===== src/rtl/uart_sample_scheduler.sv =====
// -----------------------------------------------------------------------------
// uart_sample_scheduler
//
// Puts audio samples onto the shared UART transmit path. Two requesters feed it:
// the beamformed single-channel stream (16 bit) and the raw dual-mic stream
// (32 bit). Only the requester that matches the active mode is captured. In
// dual mode, only every DECIMATE-th dual strobe is captured. One sample can be
// pending at a time; a newer capture overwrites it and bumps the drop counter.
// A one-cycle trigger starts the byte transmitter only when it is idle.
//
// Ports
//   clk_in          system clock (100 MHz)
//   rst_in          synchronous, active-high reset
//   enable_in       transmission enable; low blocks capture and flushes pending
//   mode_in         requested mode: 0 = single (16 bit), 1 = dual (32 bit)
//   single_data_in  single-stream sample, qualified by single_valid_in
//   single_valid_in one-cycle strobe
//   dual_data_in    {mic1[23:8], mic0[23:8]}, qualified by dual_valid_in
//   dual_valid_in   one-cycle strobe
//   tx_busy_in      busy flag of the selected transmitter
//   tx_data_out     word handed to the transmitter, held from trigger to trigger
//   tx_trigger_out  one-cycle start pulse
//   tx_sel_out      active mode; selects transmitter / byte count
//   drop_count_out  saturating count of overwritten samples
//   timeout_out     sticky; set when busy never rose after a trigger
//   fsm_state_out   current FSM state (0 idle, 1 wait busy, 2 wait done)
//
// Trigger/busy handshake: tx_trigger_out is a single-cycle request. The
// transmitter acknowledges by raising tx_busy_in within a few cycles and
// lowers it when the word is sent. A new trigger is issued only after busy
// has risen and fallen, or after BUSY_TIMEOUT cycles pass without busy rising.
// -----------------------------------------------------------------------------
module uart_sample_scheduler #(
   parameter int unsigned DECIMATE     = 2,
   parameter int unsigned BUSY_TIMEOUT = 8,
   parameter int unsigned DROP_W       = 16
) (
   input  logic              clk_in,
   input  logic              rst_in,
   input  logic              enable_in,
   input  logic              mode_in,
   input  logic [15:0]       single_data_in,
   input  logic              single_valid_in,
   input  logic [31:0]       dual_data_in,
   input  logic              dual_valid_in,
   input  logic              tx_busy_in,
   output logic [31:0]       tx_data_out,
   output logic              tx_trigger_out,
   output logic              tx_sel_out,
   output logic [DROP_W-1:0] drop_count_out,
   output logic              timeout_out,
   output logic [1:0]        fsm_state_out
);

   localparam logic [3:0]        PHASE_LAST = 4'(DECIMATE - 1);
   localparam logic [7:0]        WAIT_LAST  = 8'(BUSY_TIMEOUT - 1);
   localparam logic [DROP_W-1:0] DROP_MAX   = '1;

   typedef enum logic [1:0] {
      ST_IDLE      = 2'd0,
      ST_WAIT_BUSY = 2'd1,
      ST_WAIT_DONE = 2'd2
   } state_t;

   state_t      state_q;
   state_t      state_d;
   logic        active_mode_q;
   logic        pend_valid_q;
   logic [31:0] pend_data_q;
   logic [3:0]  phase_q;
   logic [7:0]  wait_cnt_q;

   logic        mode_mismatch;
   logic        dual_accept;
   logic        capture;
   logic [31:0] capture_data;
   logic        consume;
   logic        timeout_hit;

   // A pending mode change freezes the requesters until the FSM is idle and
   // the new mode can be latched.
   assign mode_mismatch = (mode_in != active_mode_q);

   // The phase counter follows dual strobes regardless of enable_in, so the
   // decimation pattern does not slip while transmission is paused.
   assign dual_accept = active_mode_q && dual_valid_in && !mode_mismatch;

   always_comb begin
      capture      = 1'b0;
      capture_data = {16'h0000, single_data_in};
      if (enable_in && !mode_mismatch) begin
         if (active_mode_q) begin
            capture      = dual_valid_in && (phase_q == PHASE_LAST);
            capture_data = dual_data_in;
         end else begin
            capture = single_valid_in;
         end
      end
   end

   always_comb begin
      state_d     = state_q;
      consume     = 1'b0;
      timeout_hit = 1'b0;
      case (state_q)
         ST_IDLE: begin
            if (pend_valid_q && enable_in && !tx_busy_in && !mode_mismatch) begin
               consume = 1'b1;
               state_d = ST_WAIT_BUSY;
            end
         end
         ST_WAIT_BUSY: begin
            if (tx_busy_in) begin
               state_d = ST_WAIT_DONE;
            end else if (wait_cnt_q == WAIT_LAST) begin
               timeout_hit = 1'b1;
               state_d     = ST_IDLE;
            end
         end
         ST_WAIT_DONE: begin
            if (!tx_busy_in) begin
               state_d = ST_IDLE;
            end
         end
         default: state_d = ST_IDLE;
      endcase
   end

   always_ff @(posedge clk_in) begin
      if (rst_in) begin
         state_q        <= ST_IDLE;
         active_mode_q  <= 1'b0;
         pend_valid_q   <= 1'b0;
         pend_data_q    <= '0;
         phase_q        <= '0;
         wait_cnt_q     <= '0;
         tx_data_out    <= '0;
         tx_trigger_out <= 1'b0;
         drop_count_out <= '0;
         timeout_out    <= 1'b0;
      end else begin
         state_q        <= state_d;
         tx_trigger_out <= consume;
         if (consume) begin
            tx_data_out <= pend_data_q;
         end

         // Counts cycles spent in WAIT_BUSY; zero on entry because the
         // previous state always clears it.
         if (state_q == ST_WAIT_BUSY) begin
            wait_cnt_q <= wait_cnt_q + 1'b1;
         end else begin
            wait_cnt_q <= '0;
         end

         if (timeout_hit) begin
            timeout_out <= 1'b1;
         end

         if ((state_q == ST_IDLE) && mode_mismatch) begin
            active_mode_q <= mode_in;
            phase_q       <= '0;
         end else if (dual_accept) begin
            phase_q <= (phase_q == PHASE_LAST) ? 4'd0 : phase_q + 1'b1;
         end

         // Pending slot. A capture in the cycle the slot is consumed simply
         // refills it; only a capture over an unconsumed entry is a drop.
         if (!enable_in || mode_mismatch) begin
            pend_valid_q <= 1'b0;
         end else if (capture) begin
            pend_valid_q <= 1'b1;
            pend_data_q  <= capture_data;
            if (pend_valid_q && !consume && (drop_count_out != DROP_MAX)) begin
               drop_count_out <= drop_count_out + 1'b1;
            end
         end else if (consume) begin
            pend_valid_q <= 1'b0;
         end
      end
   end

   assign tx_sel_out    = active_mode_q;
   assign fsm_state_out = state_q;

endmodule


===== config.mk =====
export PLATFORM = asap7
export DESIGN_NAME = uart_sample_scheduler
export DESIGN_NICKNAME = d
export VERILOG_FILES = /design/src/rtl/uart_sample_scheduler.sv
export SDC_FILE = /design/constraint.sdc
export NUM_CORES = 1
export LEC_CHECK = 0
export BUFFER_PORTS_ARGS = -buffer_cell BUFx3_ASAP7_75t_R
export CAP_MARGIN = 20
export CORE_MARGIN = 2
export CORE_UTILIZATION = 24
export CORNER = TC
export CTS_CLUSTER_DIAMETER = 50
export CTS_CLUSTER_SIZE = 8
export DETAILED_ROUTE_END_ITERATION = 12
export HOLD_SLACK_MARGIN = 2.0
export SYNTH_ARGS = -nofsm -noshare
export SYNTH_HDL_FRONTEND = slang
export SYNTH_SLANG_ARGS = --single-unit
export TNS_END_PERCENT = 100

===== constraint.sdc =====
# times in ps, capacitances in fF
create_clock -name clk_in -period 394 [get_ports clk_in]
set_clock_uncertainty 5 [all_clocks]
set_input_delay 78.8 -clock clk_in [delete_from_list [all_inputs] [get_ports clk_in]]
set_output_delay 78.8 -clock clk_in [all_outputs]
set_load 10 [all_outputs]

==> results of run 1 <==
[worst max-delay path: cells and delay by family, from the launching register on]
kind	cells	cell delay, ps
simple gates	3	137
compound gates	2	96
flops	1	77
[cells by family (layout without fill, tap and decap cells)]
family,Yosys count,count (layout)
compound gates,114,114
xor+xnor,5,5
buf+inv,111,210
flops,98,98
simple gates,167,167
[registers in the layout, summed over array words and instances (netlist names)]
signal          flops
timeout_out         1
pend_valid_q        1
tx_trigger_out      1
wait_cnt_q          8
tx_data_out        32
drop_count_out     16
fsm_state_out       2
tx_sel_out          1
phase_q             4
pend_data_q        32
[stage by stage]
stage / area [um2] / power, W / utilization [%]
2_1_floorplan: 65.9 / 0.000338 / -
3_3_place_gp: 77.3 / 0.000355 / 29.0
3_5_place_dp: 77.3 / 0.000355 / 29.0
4_1_cts: 79.5 / 0.000555 / 29.8
5_1_grt: 79.5 / 0.000566 / 29.8
6_report: 79.5 / 0.000549 / 29.8
[per-layer routing]
metal,routed length (um),track usage (%),vias up,part of all wire [%]
M4,139,2.00,72,9.5
M1,-,-,1867,-
M3,608,7.04,208,41
M6,0,0,0,0
M7,0,0,-,0
M2,639,9.75,2409,44
M5,80,1.80,0,5.5
[power groups by stage]
stage	Combinational [W]	Clock (W)	Sequential [W]
2_1_floorplan	0.0000256	0	0.000313
6_report	0.0000421	0.000207	0.000300
3_5_place_dp	0.0000425	0	0.000313
5_1_grt	0.0000445	0.000222	0.000300
3_3_place_gp	0.0000425	0	0.000313
4_1_cts	0.0000427	0.000213	0.000300
[final cells by class]
cell class,instances,area share (%)
sequential,98,36.0
tap,120,4.40
clock buffer,13,2.60
multi-input combinational,286,39.4
clock inverter,2,0.183
inverter,78,4.33
timing repair buffer,117,13.1
[cell usage in the layout, fill, tap and decap left out, types with 2 or more instances in the layout]
cell type / n
OR2x2_ASAP7_75t_R: 5
AND2x2_ASAP7_75t_R: 7
DFFHQNx1_ASAP7_75t_R: 98
OAI21x1_ASAP7_75t_R: 3
AO31x2_ASAP7_75t_R: 6
OR3x1_ASAP7_75t_R: 11
NOR2x1_ASAP7_75t_R: 25
OR4x1_ASAP7_75t_R: 6
INVx2_ASAP7_75t_R: 2
XOR2x2_ASAP7_75t_R: 5
OA211x2_ASAP7_75t_R: 50
NAND2x1_ASAP7_75t_R: 59
INVx3_ASAP7_75t_R: 2
OA21x2_ASAP7_75t_R: 23
AND5x1_ASAP7_75t_R: 6
AO21x1_ASAP7_75t_R: 3
AOI21x1_ASAP7_75t_R: 3
OAI22x1_ASAP7_75t_R: 2
AOI211x1_ASAP7_75t_R: 17
INVx1_ASAP7_75t_R: 76
BUFx4_ASAP7_75t_R: 9
OA31x2_ASAP7_75t_R: 4
BUFx3_ASAP7_75t_R: 114
AND4x1_ASAP7_75t_R: 3
AND3x1_ASAP7_75t_R: 36
OR5x1_ASAP7_75t_R: 4
BUFx24_ASAP7_75t_R: 2
BUFx6f_ASAP7_75t_R: 3
[how the worst min path moves through the flow]
| stage | slack (ps) | to |
|---|---|---|
| 2_1_floorplan | 47 | timeout_out$_SDFFE_PP0P_ |
| 3_3_place_gp | 49 | timeout_out$_SDFFE_PP0P_ |
| 3_5_place_dp | 49 | timeout_out$_SDFFE_PP0P_ |
| 4_1_cts | 19 | fsm_state_out[1]$_SDFFE_PP0P_ |
| 5_1_grt | 17 | fsm_state_out[1]$_SDFFE_PP0P_ |
| 6_report | 22 | fsm_state_out[1]$_SDFFE_PP0P_ |
==> impl_metrics.json, run 1 <==
{
  "run_status": "complete, no violations",
  "netlist_instances": 495,
  "ys_seq_elements": 98,
  "pre_cts_slack_ps": 65.2,
  "yosysWarnings": 1,
  "die_area_um2": 423,
  "synth.distinct_cells": 34,
  "cts.path.max_buffers": 2,
  "regToRegStartpoint": "drop_count_out[1]$_SDFFE_PP0P_",
  "synth.most_common_cell": "DFFHQNx1_ASAP7_75t_R",
  "clkPwrFrac_pct": 37.8,
  "post_cts_resize_count": 0,
  "clockRootBuffer": "BUFx4_ASAP7_75t_R",
  "synth_compound_area_share_pct": 23.0,
  "io-pin-count": 108,
  "routed_wirelength_mm": 1.47,
  "final_period_minus_worst_setup_slack_ps": 331,
  "hold_depth": 2,
  "mappedNetlistNets": 550,
  "swShare_pct": 23.0,
  "arrival_time_at_the_worst_endpoint_ps": 381,
  "yosysSeqAreaShare_pct": 43.4,
  "tritoncts_clock_tree": "done",
  "fp-row-count": 60,
  "dr_total_vias": 4556,
  "post_synth.cell_area_avg_um2": 0.133,
  "drive_above_1_share_pct": 40.2,
  "internal_power_w": 0.000423,
  "layoutNonFillerInstCount": 714,
  "grt_start_max_net_pins": 49,
  "placed_cells_incl_taps": 699,
  "global_route_usage_over_all_layers_pct": 4.16,
  "worst_case_register_to_register_setup_slack_ps": 63,
  "synthAdderAreaFrac_pct": 0,
  "cpPeakStageDelay_ps": 77,
  "fin_ws_ps": 62.7,
  "critical_path.startpoint_type": "flop",
  "worst_r2r_path_depth": 5,
  "timing.setup.tns_ps": 0,
  "max_clock_freq_ghz": 3.02,
  "drv_slew": 0,
  "grt_first_pass_wirelength_mm": 2.26,
  "drtIter0Drc": 117,
  "synth.top_cells.by_area": "DFFHQNx1_ASAP7_75t_R, OA211x2_ASAP7_75t_R, NAND2x1_ASAP7_75t_R, INVx1_ASAP7_75t_R, AND3x1_ASAP7_75t_R",
  "multiInputGateArea_um2": 31.3,
  "post_drt_via_cell_ratio": 6.38,
  "synthFlopType": "DFFHQNx1_ASAP7_75t_R",
  "clkLatencyLatePin_ps": 67,
  "timing_worst_slew_pin_value_ps": 143,
  "post-synth-top-area-cell": "DFFHQNx1_ASAP7_75t_R",
  "rsz0062_at_grt": "no",
  "cts_num_sinks": 98,
  "static-leakage-power_nw": 78.3,
  "fillerInstances": 1214,
  "die_y_um": 20.6,
  "dp_hpwl_mm": 1.08,
  "hp-class": "input pin to flop",
  "async_flop_share_pct": 0,
  "antenna_violating_nets_post_route": 0,
  "layout_overhead_on_the_synthesized_area_pct": 20.6,
  "yosys.area_share.simple_pct": 23.4,
  "power.share.sequential_pct": 54.6,
  "worst_path_clk_slew_ps": 30,
  "htreeDepth": 3,
  "worstHoldStart": "tx_busy_in",
  "first_global_vias": 4122,
  "peakVddDrop_mv": 2.49,
  "detail_route.drc_violations": 0,
  "total_inserted_antenna_cells": 0,
  "crit-reg2reg-capture": "drop_count_out[9]$_SDFFE_PP0P_",
  "post_drt_wl_per_cell_um": 2.05,
  "die_width_um": 20.6,
  "critical_path_peak_fanout": 10,
  "power.density_nw_per_um2": 6910,
  "p_switching_w": 0.000126,
  "initial_utilization_pct": 24.7,
  "overflow": 0,
  "worstSetupEndpoint": "drop_count_out[9]$_SDFFE_PP0P_",
  "path_cells": "OR5x2 -> NOR3x2 -> AO221x1 -> OR3x1 -> OA211x2",
  "hold_violations": 0,
  "floorplan.core_area_um2": 267,
  "portBuffers": 107,
  "critical-path-slowest-cell": "DFFHQNx1_ASAP7_75t_R",
  "cts.hold.buffers_added": 0,
  "tritoncts_buffer_count": 9,
  "hold-worst-slack_ps": 21.8,
  "timing.max_cap.violations": 0,
  "timing.final.setup_violations": 0,
  "worst-setup-path-type": "flop to flop",
  "regArea_um2": 28.6,
  "post-route-period-util_pct": 84.1,
  "p_comb_share_pct": 7.7,
  "detail_route.first_pass.iterations": 4,
  "timing.max_slew.rel_slack_pct": 55.2,
  "critical_path_required_ps": 444,
  "synthTopCellsByCount": "DFFHQNx1_ASAP7_75t_R, INVx1_ASAP7_75t_R, NAND2x1_ASAP7_75t_R",
  "synth_comb_area_leader": "simple AND/OR/NAND/NOR gates",
  "synthDominantCellAreaShare_pct": 43.4,
  "worstSetupEndpointType": "flop",
  "post-cts-setup-buffers": 0,
  "fin_nets": 645,
  "critPathLaunch": "drop_count_out[1]$_SDFFE_PP0P_",
  "synth_area_um2": 65.9,
  "synth_xor_xnor_area_share_pct": 1.22,
  "gpl.final_weighted_congestion": 0.526
}
Note: power is estimated with default switching activity, not from simulation.
==> run 2, diff against run 1 <==
==> constraint.sdc (replaced) <==
# times in ps, capacitances in fF
create_clock -name clk_in -period 316 [get_ports clk_in]
set_clock_uncertainty 5 [all_clocks]
set_input_delay 63.2 -clock clk_in [delete_from_list [all_inputs] [get_ports clk_in]]
set_output_delay 63.2 -clock clk_in [all_outputs]
set_load 10 [all_outputs]
==> run 2 against run 1 <==
Global-route usage barely moved. Clock power fell by 3%. Worst setup slack got worse by 54 ps. Hold slack got worse by 14 ps. Routed wire length did not move. First-iteration DRC count fell by 21%. Sequential cell count did not move. Register-to-register slack got worse by 54 ps. Non-clock buffer count rose by 18. Critical path type unchanged. Largest cell class unchanged. Largest power group unchanged.
==> impl_metrics.json, run 2 (synthesis gave the netlist of run 1 again) <==
{
  "post_drt_via_cell_ratio": 6.23,
  "drtIter0Drc": 92,
  "antenna_violating_nets_post_route": 0,
  "p_comb_share_pct": 8.5,
  "clkLatencyLatePin_ps": 66,
  "tritoncts_buffer_count": 9,
  "floorplan.core_area_um2": 267,
  "layout_overhead_on_the_synthesized_area_pct": 22.3,
  "max_clock_freq_ghz": 3.26,
  "detail_route.wirelength.m2_um": 625,
  "hold_violations": 0,
  "detail_route.drc_violations": 0,
  "worst_r2r_path_depth": 5,
  "clockRootBuffer": "BUFx4_ASAP7_75t_R",
  "static-leakage-power_nw": 81.1,
  "crit-reg2reg-capture": "drop_count_out[9]$_SDFFE_PP0P_",
  "post-route-util_pct": 30.2,
  "dp_hpwl_mm": 1.11,
  "rsz0062_at_grt": "no",
  "cts.hold.buffers_added": 0,
  "fp-row-count": 60,
  "hold_path_end": "fsm_state_out[1]$_SDFFE_PP0P_",
  "drive_above_1_share_pct": 42.1,
  "power.density_nw_per_um2": 7780,
  "io-pin-count": 108,
  "detail_route.first_pass.iterations": 3,
  "critical_path_peak_fanout": 10,
  "die_area_um2": 423,
  "m3WireLength_um": 615,
  "power.share.sequential_pct": 59.5,
  "p_switching_w": 0.000150,
  "timing.max_slew.rel_slack_pct": 66.5,
  "layout_common_cells": "BUFx3_ASAP7_75t_R, DFFHQNx1_ASAP7_75t_R, INVx1_ASAP7_75t_R",
  "layout.cells.most_common": "BUFx3_ASAP7_75t_R",
  "hold_depth": 2,
  "internal_power_w": 0.000477,
  "fin_nets": 663,
  "tritoncts_clock_tree": "done",
  "post-route-period-util_pct": 97.2,
  "hp-class": "input pin to flop",
  "worstSetupEndpointType": "flop",
  "regToRegStartpoint": "drop_count_out[4]$_SDFFE_PP0P_",
  "arrival_time_at_the_worst_endpoint_ps": 357,
  "timing.setup.tns_ps": 0,
  "swShare_pct": 23.9,
  "timing.final.setup_violations": 0,
  "peakVddDrop_mv": 2.49,
  "drv_slew": 0,
  "cts.path.max_buffers": 2,
  "cts_num_sinks": 98,
  "htreeDepth": 3,
  "post-cts-setup-buffers": 0,
  "critical_path.startpoint_type": "flop",
  "routed_wirelength_mm": 1.47,
  "reg_top3": "pend_data_q (32), tx_data_out (32), drop_count_out (16)",
  "total_inserted_antenna_cells": 0,
  "route.m4.wl_um": 144,
  "dr_total_vias": 4564,
  "critical_path_required_ps": 366,
  "post_drt_wl_per_cell_um": 2.00,
  "global_route_usage_over_all_layers_pct": 4.20,
  "post_cts_resize_count": 0,
  "timing.max_cap.violations": 0,
  "final_period_minus_worst_setup_slack_ps": 307,
  "worst-setup-path-type": "flop to flop",
  "initial_utilization_pct": 24.7,
  "clkPwrFrac_pct": 32.0,
  "worst_path_clk_slew_ps": 28,
  "grt_first_pass_wirelength_mm": 2.28,
  "timing_worst_slew_pin_value_ps": 107,
  "worstHoldStart": "tx_busy_in",
  "run_status": "complete, no violations",
  "gpl.final_weighted_congestion": 0.523,
  "grt_start_max_net_pins": 49,
  "overflow": 0,
  "first_global_vias": 4267,
  "portBuffers": 107,
  "die_width_um": 20.6,
  "hold-worst-slack_ps": 7.99,
  "die_y_um": 20.6,
  "worst_case_register_to_register_setup_slack_ps": 9
}
-- run 2: cell count changes in the layout (fill, tap and decap cells not counted), sizes merged --
| cell | change |
|---|---|
| INV | -1 |
| BUF | +20 |
-- run 2: layer usage --
layer | up-vias | GRT usage, % | part of all wire [%]
M7 | - | 0 | 0
M6 | 0 | 0 | 0
M5 | 2 | 1.89 | 5.5
M4 | 74 | 2.03 | 9.8
M3 | 223 | 7.23 | 42
M2 | 2361 | 9.58 | 43
M1 | 1904 | - | -
-- run 2: layout make-up --
type / instances / area [um2]
sequential: 98 / 28.6
timing repair buffer: 135 / 12.2
clock inverter: 1 / 0.0729
multi-input combinational: 286 / 31.3
clock buffer: 15 / 1.53
inverter: 78 / 3.44
fill: 1193 / 186
tap: 120 / 3.50
-- run 2: power groups by stage --
stage	clock network [W]	logic, W	registers (W)
after detailed placement	0	0.0000540	0.000390
after global placement	0	0.0000540	0.000390
after CTS	0.000206	0.0000542	0.000374
after floorplan	0	0.0000319	0.000390
after global routing	0.000216	0.0000565	0.000374
final	0.000200	0.0000534	0.000374
-- run 2: metrics by stage --
step | instance area, um2 | setup slack, ps | instances | power [W]
finish | 80.6 | 8.81 | 733 | 0.000627
CTS | 80.6 | 9.32 | 733 | 0.000633
detailed placement | 79.0 | 9.77 | 717 | 0.000444
global route | 80.6 | 0.00674 | 733 | 0.000646
floorplan | 65.9 | 2.19 | 495 | 0.000422
global placement | 79.0 | 10.4 | 717 | 0.000444
-- run 2: worst max-delay path by stage --
stage	startpoint	endpoint	slack, ps	depth (start not counted)
floorplan	tx_sel_out$_SDFFE_PP0P_	drop_count_out[13]$_SDFFE_PP0P_	2	7
global placement	drop_count_out[4]$_SDFFE_PP0P_	drop_count_out[2]$_SDFFE_PP0P_	10	5
detailed placement	drop_count_out[4]$_SDFFE_PP0P_	drop_count_out[9]$_SDFFE_PP0P_	10	5
CTS	drop_count_out[4]$_SDFFE_PP0P_	drop_count_out[9]$_SDFFE_PP0P_	9	5
global route	drop_count_out[4]$_SDFFE_PP0P_	drop_count_out[9]$_SDFFE_PP0P_	0.007	5
finish	drop_count_out[4]$_SDFFE_PP0P_	drop_count_out[9]$_SDFFE_PP0P_	9	5
-- run 2: worst max-delay path: stages (launching register included) --
cell and delay (ps):
DFFHQNx1_ASAP7_75t_R 57, OR5x2_ASAP7_75t_R 73, NOR3x2_ASAP7_75t_R 26, AO221x1_ASAP7_75t_R 66
OR3x1_ASAP7_75t_R 38, OA211x2_ASAP7_75t_R 30
==> run 3, diff against run 2 <==
--- a/config.mk
+++ b/config.mk
@@ -5,7 +5,7 @@
 export SDC_FILE = /design/constraint.sdc
 export NUM_CORES = 1
 export LEC_CHECK = 0
-export BUFFER_PORTS_ARGS = -buffer_cell BUFx3_ASAP7_75t_R
+export BUFFER_PORTS_ARGS = -buffer_cell BUFx2_ASAP7_75t_R
 export CAP_MARGIN = 20
 export CORE_MARGIN = 2
 export CORE_UTILIZATION = 24
==> run 3 against run 2 <==
Clock power is 20% higher. Hold slack better by 3.9 ps. Largest cell class unchanged. First-iteration DRC count is 35% higher. Sequential share of layout area is 0.61 points higher. Largest power group unchanged. Critical endpoint is now drop_count_out[10]$_SDFFE_PP0P_.
==> impl_metrics.json, run 3 (synthesis gave the netlist of run 1 again) <==
{
  "timing.setup.tns_ps": 0,
  "drive_above_1_share_pct": 41.6,
  "overflow": 0,
  "floorplan.core_area_um2": 267,
  "timing.max_slew.rel_slack_pct": 67.9,
  "peakVddDrop_mv": 3.53,
  "io-pin-count": 108,
  "critical_path.startpoint_type": "flop",
  "worstSetupEndpointType": "flop",
  "reg_top3": "pend_data_q (32), tx_data_out (32), drop_count_out (16)",
  "cts.hold.buffers_added": 0,
  "timing_worst_slew_pin_value_ps": 103,
  "cts_num_sinks": 98,
  "die_y_um": 20.6,
  "dr_total_vias": 4560,
  "worst_path_clk_slew_ps": 32,
  "tritoncts_buffer_count": 9,
  "global_route_usage_over_all_layers_pct": 4.15,
  "drv_slew": 0,
  "htreeDepth": 3,
  "clkLatencyLatePin_ps": 69,
  "worstHoldStart": "tx_busy_in",
  "fin_nets": 658,
  "worst-setup-path-type": "flop to flop",
  "layoutNonFillerInstCount": 728,
  "detail_route.drc_violations": 0,
  "die_area_um2": 423,
  "arrival_time_at_the_worst_endpoint_ps": 352,
  "rsz0062_at_grt": "no",
  "hold_violations": 0,
  "first_global_vias": 4154,
  "max_clock_freq_ghz": 3.32,
  "critical_path_required_ps": 367,
  "worst_r2r_path_depth": 6,
  "post-cts-setup-buffers": 0,
  "portBuffers": 107,
  "post_drt_via_cell_ratio": 6.26,
  "cts.path.max_buffers": 2,
  "critical_path_peak_fanout": 10,
  "fp-row-count": 60,
  "initial_utilization_pct": 24.7,
  "total_inserted_antenna_cells": 0,
  "antenna_violating_nets_post_route": 0,
  "timing.max_cap.violations": 0,
  "power.density_nw_per_um2": 8360,
  "post_cts_resize_count": 0,
  "dp_hpwl_mm": 1.08,
  "drtIter0Drc": 124,
  "final_period_minus_worst_setup_slack_ps": 301,
  "hold_path_end": "fsm_state_out[1]$_SDFFE_PP0P_",
  "regToRegStartpoint": "drop_count_out[2]$_SDFFE_PP0P_",
  "gpl.final_weighted_congestion": 0.522,
  "post_drt_wl_per_cell_um": 1.99,
  "detail_route.first_pass.iterations": 3,
  "clockRootBuffer": "BUFx4_ASAP7_75t_R",
  "layout_overhead_on_the_synthesized_area_pct": 20.3,
  "crit-reg2reg-capture": "drop_count_out[10]$_SDFFE_PP0P_",
  "hold_depth": 2,
  "worst_case_register_to_register_setup_slack_ps": 15,
  "tritoncts_clock_tree": "done",
  "layout.cells.most_common": "BUFx2_ASAP7_75t_R",
  "die_width_um": 20.6,
  "post-route-period-util_pct": 95.2,
  "routed_wirelength_mm": 1.45,
  "grt_first_pass_wirelength_mm": 2.24,
  "placed_cells_incl_taps": 712,
  "static-leakage-power_nw": 75.7,
  "run_status": "complete, no violations",
  "layout_common_cells": "BUFx2_ASAP7_75t_R, DFFHQNx1_ASAP7_75t_R, INVx1_ASAP7_75t_R",
  "grt_start_max_net_pins": 49,
  "timing.final.setup_violations": 0,
  "hp-class": "input pin to flop"
}
run 3: changes by cell type in the layout (fill, tap and decap cells not counted):
cell and delta:
BUFx10_ASAP7_75t_R +1, BUFx24_ASAP7_75t_R +1, INVx6_ASAP7_75t_R +4, BUFx3_ASAP7_75t_R -111, CKINVDCx6p67_ASAP7_75t_R +1, BUFx4f_ASAP7_75t_R -4
BUFx2_ASAP7_75t_R +105, BUFx6f_ASAP7_75t_R -2
run 3: critical path, cell delays in order (launching register included):
cell and delay (ps):
DFFHQNx1_ASAP7_75t_R 64, OR5x2_ASAP7_75t_R 72, NOR3x2_ASAP7_75t_R 26, AO221x1_ASAP7_75t_R 34, BUFx3_ASAP7_75t_R 28, OR3x1_ASAP7_75t_R 30, AND3x1_ASAP7_75t_R 27
run 3: power by group:
part | switching (W) | internal [W]
logic | 0.0000284 | 0.0000203
clock network | 0.000144 | 0.0000966
registers | 0.00000330 | 0.000370
run 3: final cells by class:
type / count / area [um2]
Fill cell: 1230 / 188
Inverter: 78 / 3.44
Multi-Input combinational cell: 286 / 31.3
Tap cell: 120 / 3.50
Clock buffer: 10 / 1.36
Clock inverter: 6 / 0.889
Timing Repair Buffer: 130 / 10.2
Sequential cell: 98 / 28.6
run 3: layer usage:
| metal | routed length (um) | part of all wire (%) | track usage (%) | vias to the layer above |
|---|---|---|---|---|
| M2 | 622 | 43 | 9.66 | 2374 |
| M3 | 613 | 42 | 7.10 | 218 |
| M1 | - | - | - | 1894 |
| M7 | 0 | 0 | 0 | - |
| M4 | 141 | 9.8 | 2.31 | 74 |
| M6 | 0 | 0 | 0 | 0 |
| M5 | 68 | 4.7 | 1.40 | 0 |
run 3: worst max-delay path by stage:
stage | start | cells past startpoint | end
global placement | drop_count_out[2]$_SDFFE_PP0P_ | 6 | drop_count_out[9]$_SDFFE_PP0P_
floorplan | tx_sel_out$_SDFFE_PP0P_ | 7 | drop_count_out[13]$_SDFFE_PP0P_
finish | drop_count_out[2]$_SDFFE_PP0P_ | 6 | drop_count_out[10]$_SDFFE_PP0P_
detailed placement | drop_count_out[2]$_SDFFE_PP0P_ | 6 | drop_count_out[9]$_SDFFE_PP0P_
global route | tx_sel_out$_SDFFE_PP0P_ | 6 | tx_data_out[11]$_SDFFE_PP0P_
CTS | drop_count_out[2]$_SDFFE_PP0P_ | 6 | drop_count_out[10]$_SDFFE_PP0P_
run 3: stage by stage:
step	setup slack (ps)	area, um2	util, %	power (W)	hold WS, ps
2_1_floorplan	2.19	65.9	-	0.000422	46.9
3_3_place_gp	18.9	77.0	28.9	0.000439	48.5
3_5_place_dp	16.1	77.0	28.9	0.000439	49.3
4_1_cts	15.2	79.3	29.7	0.000670	7.11
5_1_grt	4.70	79.3	29.7	0.000682	5.87
6_report	15.1	79.3	29.7	0.000663	11.9
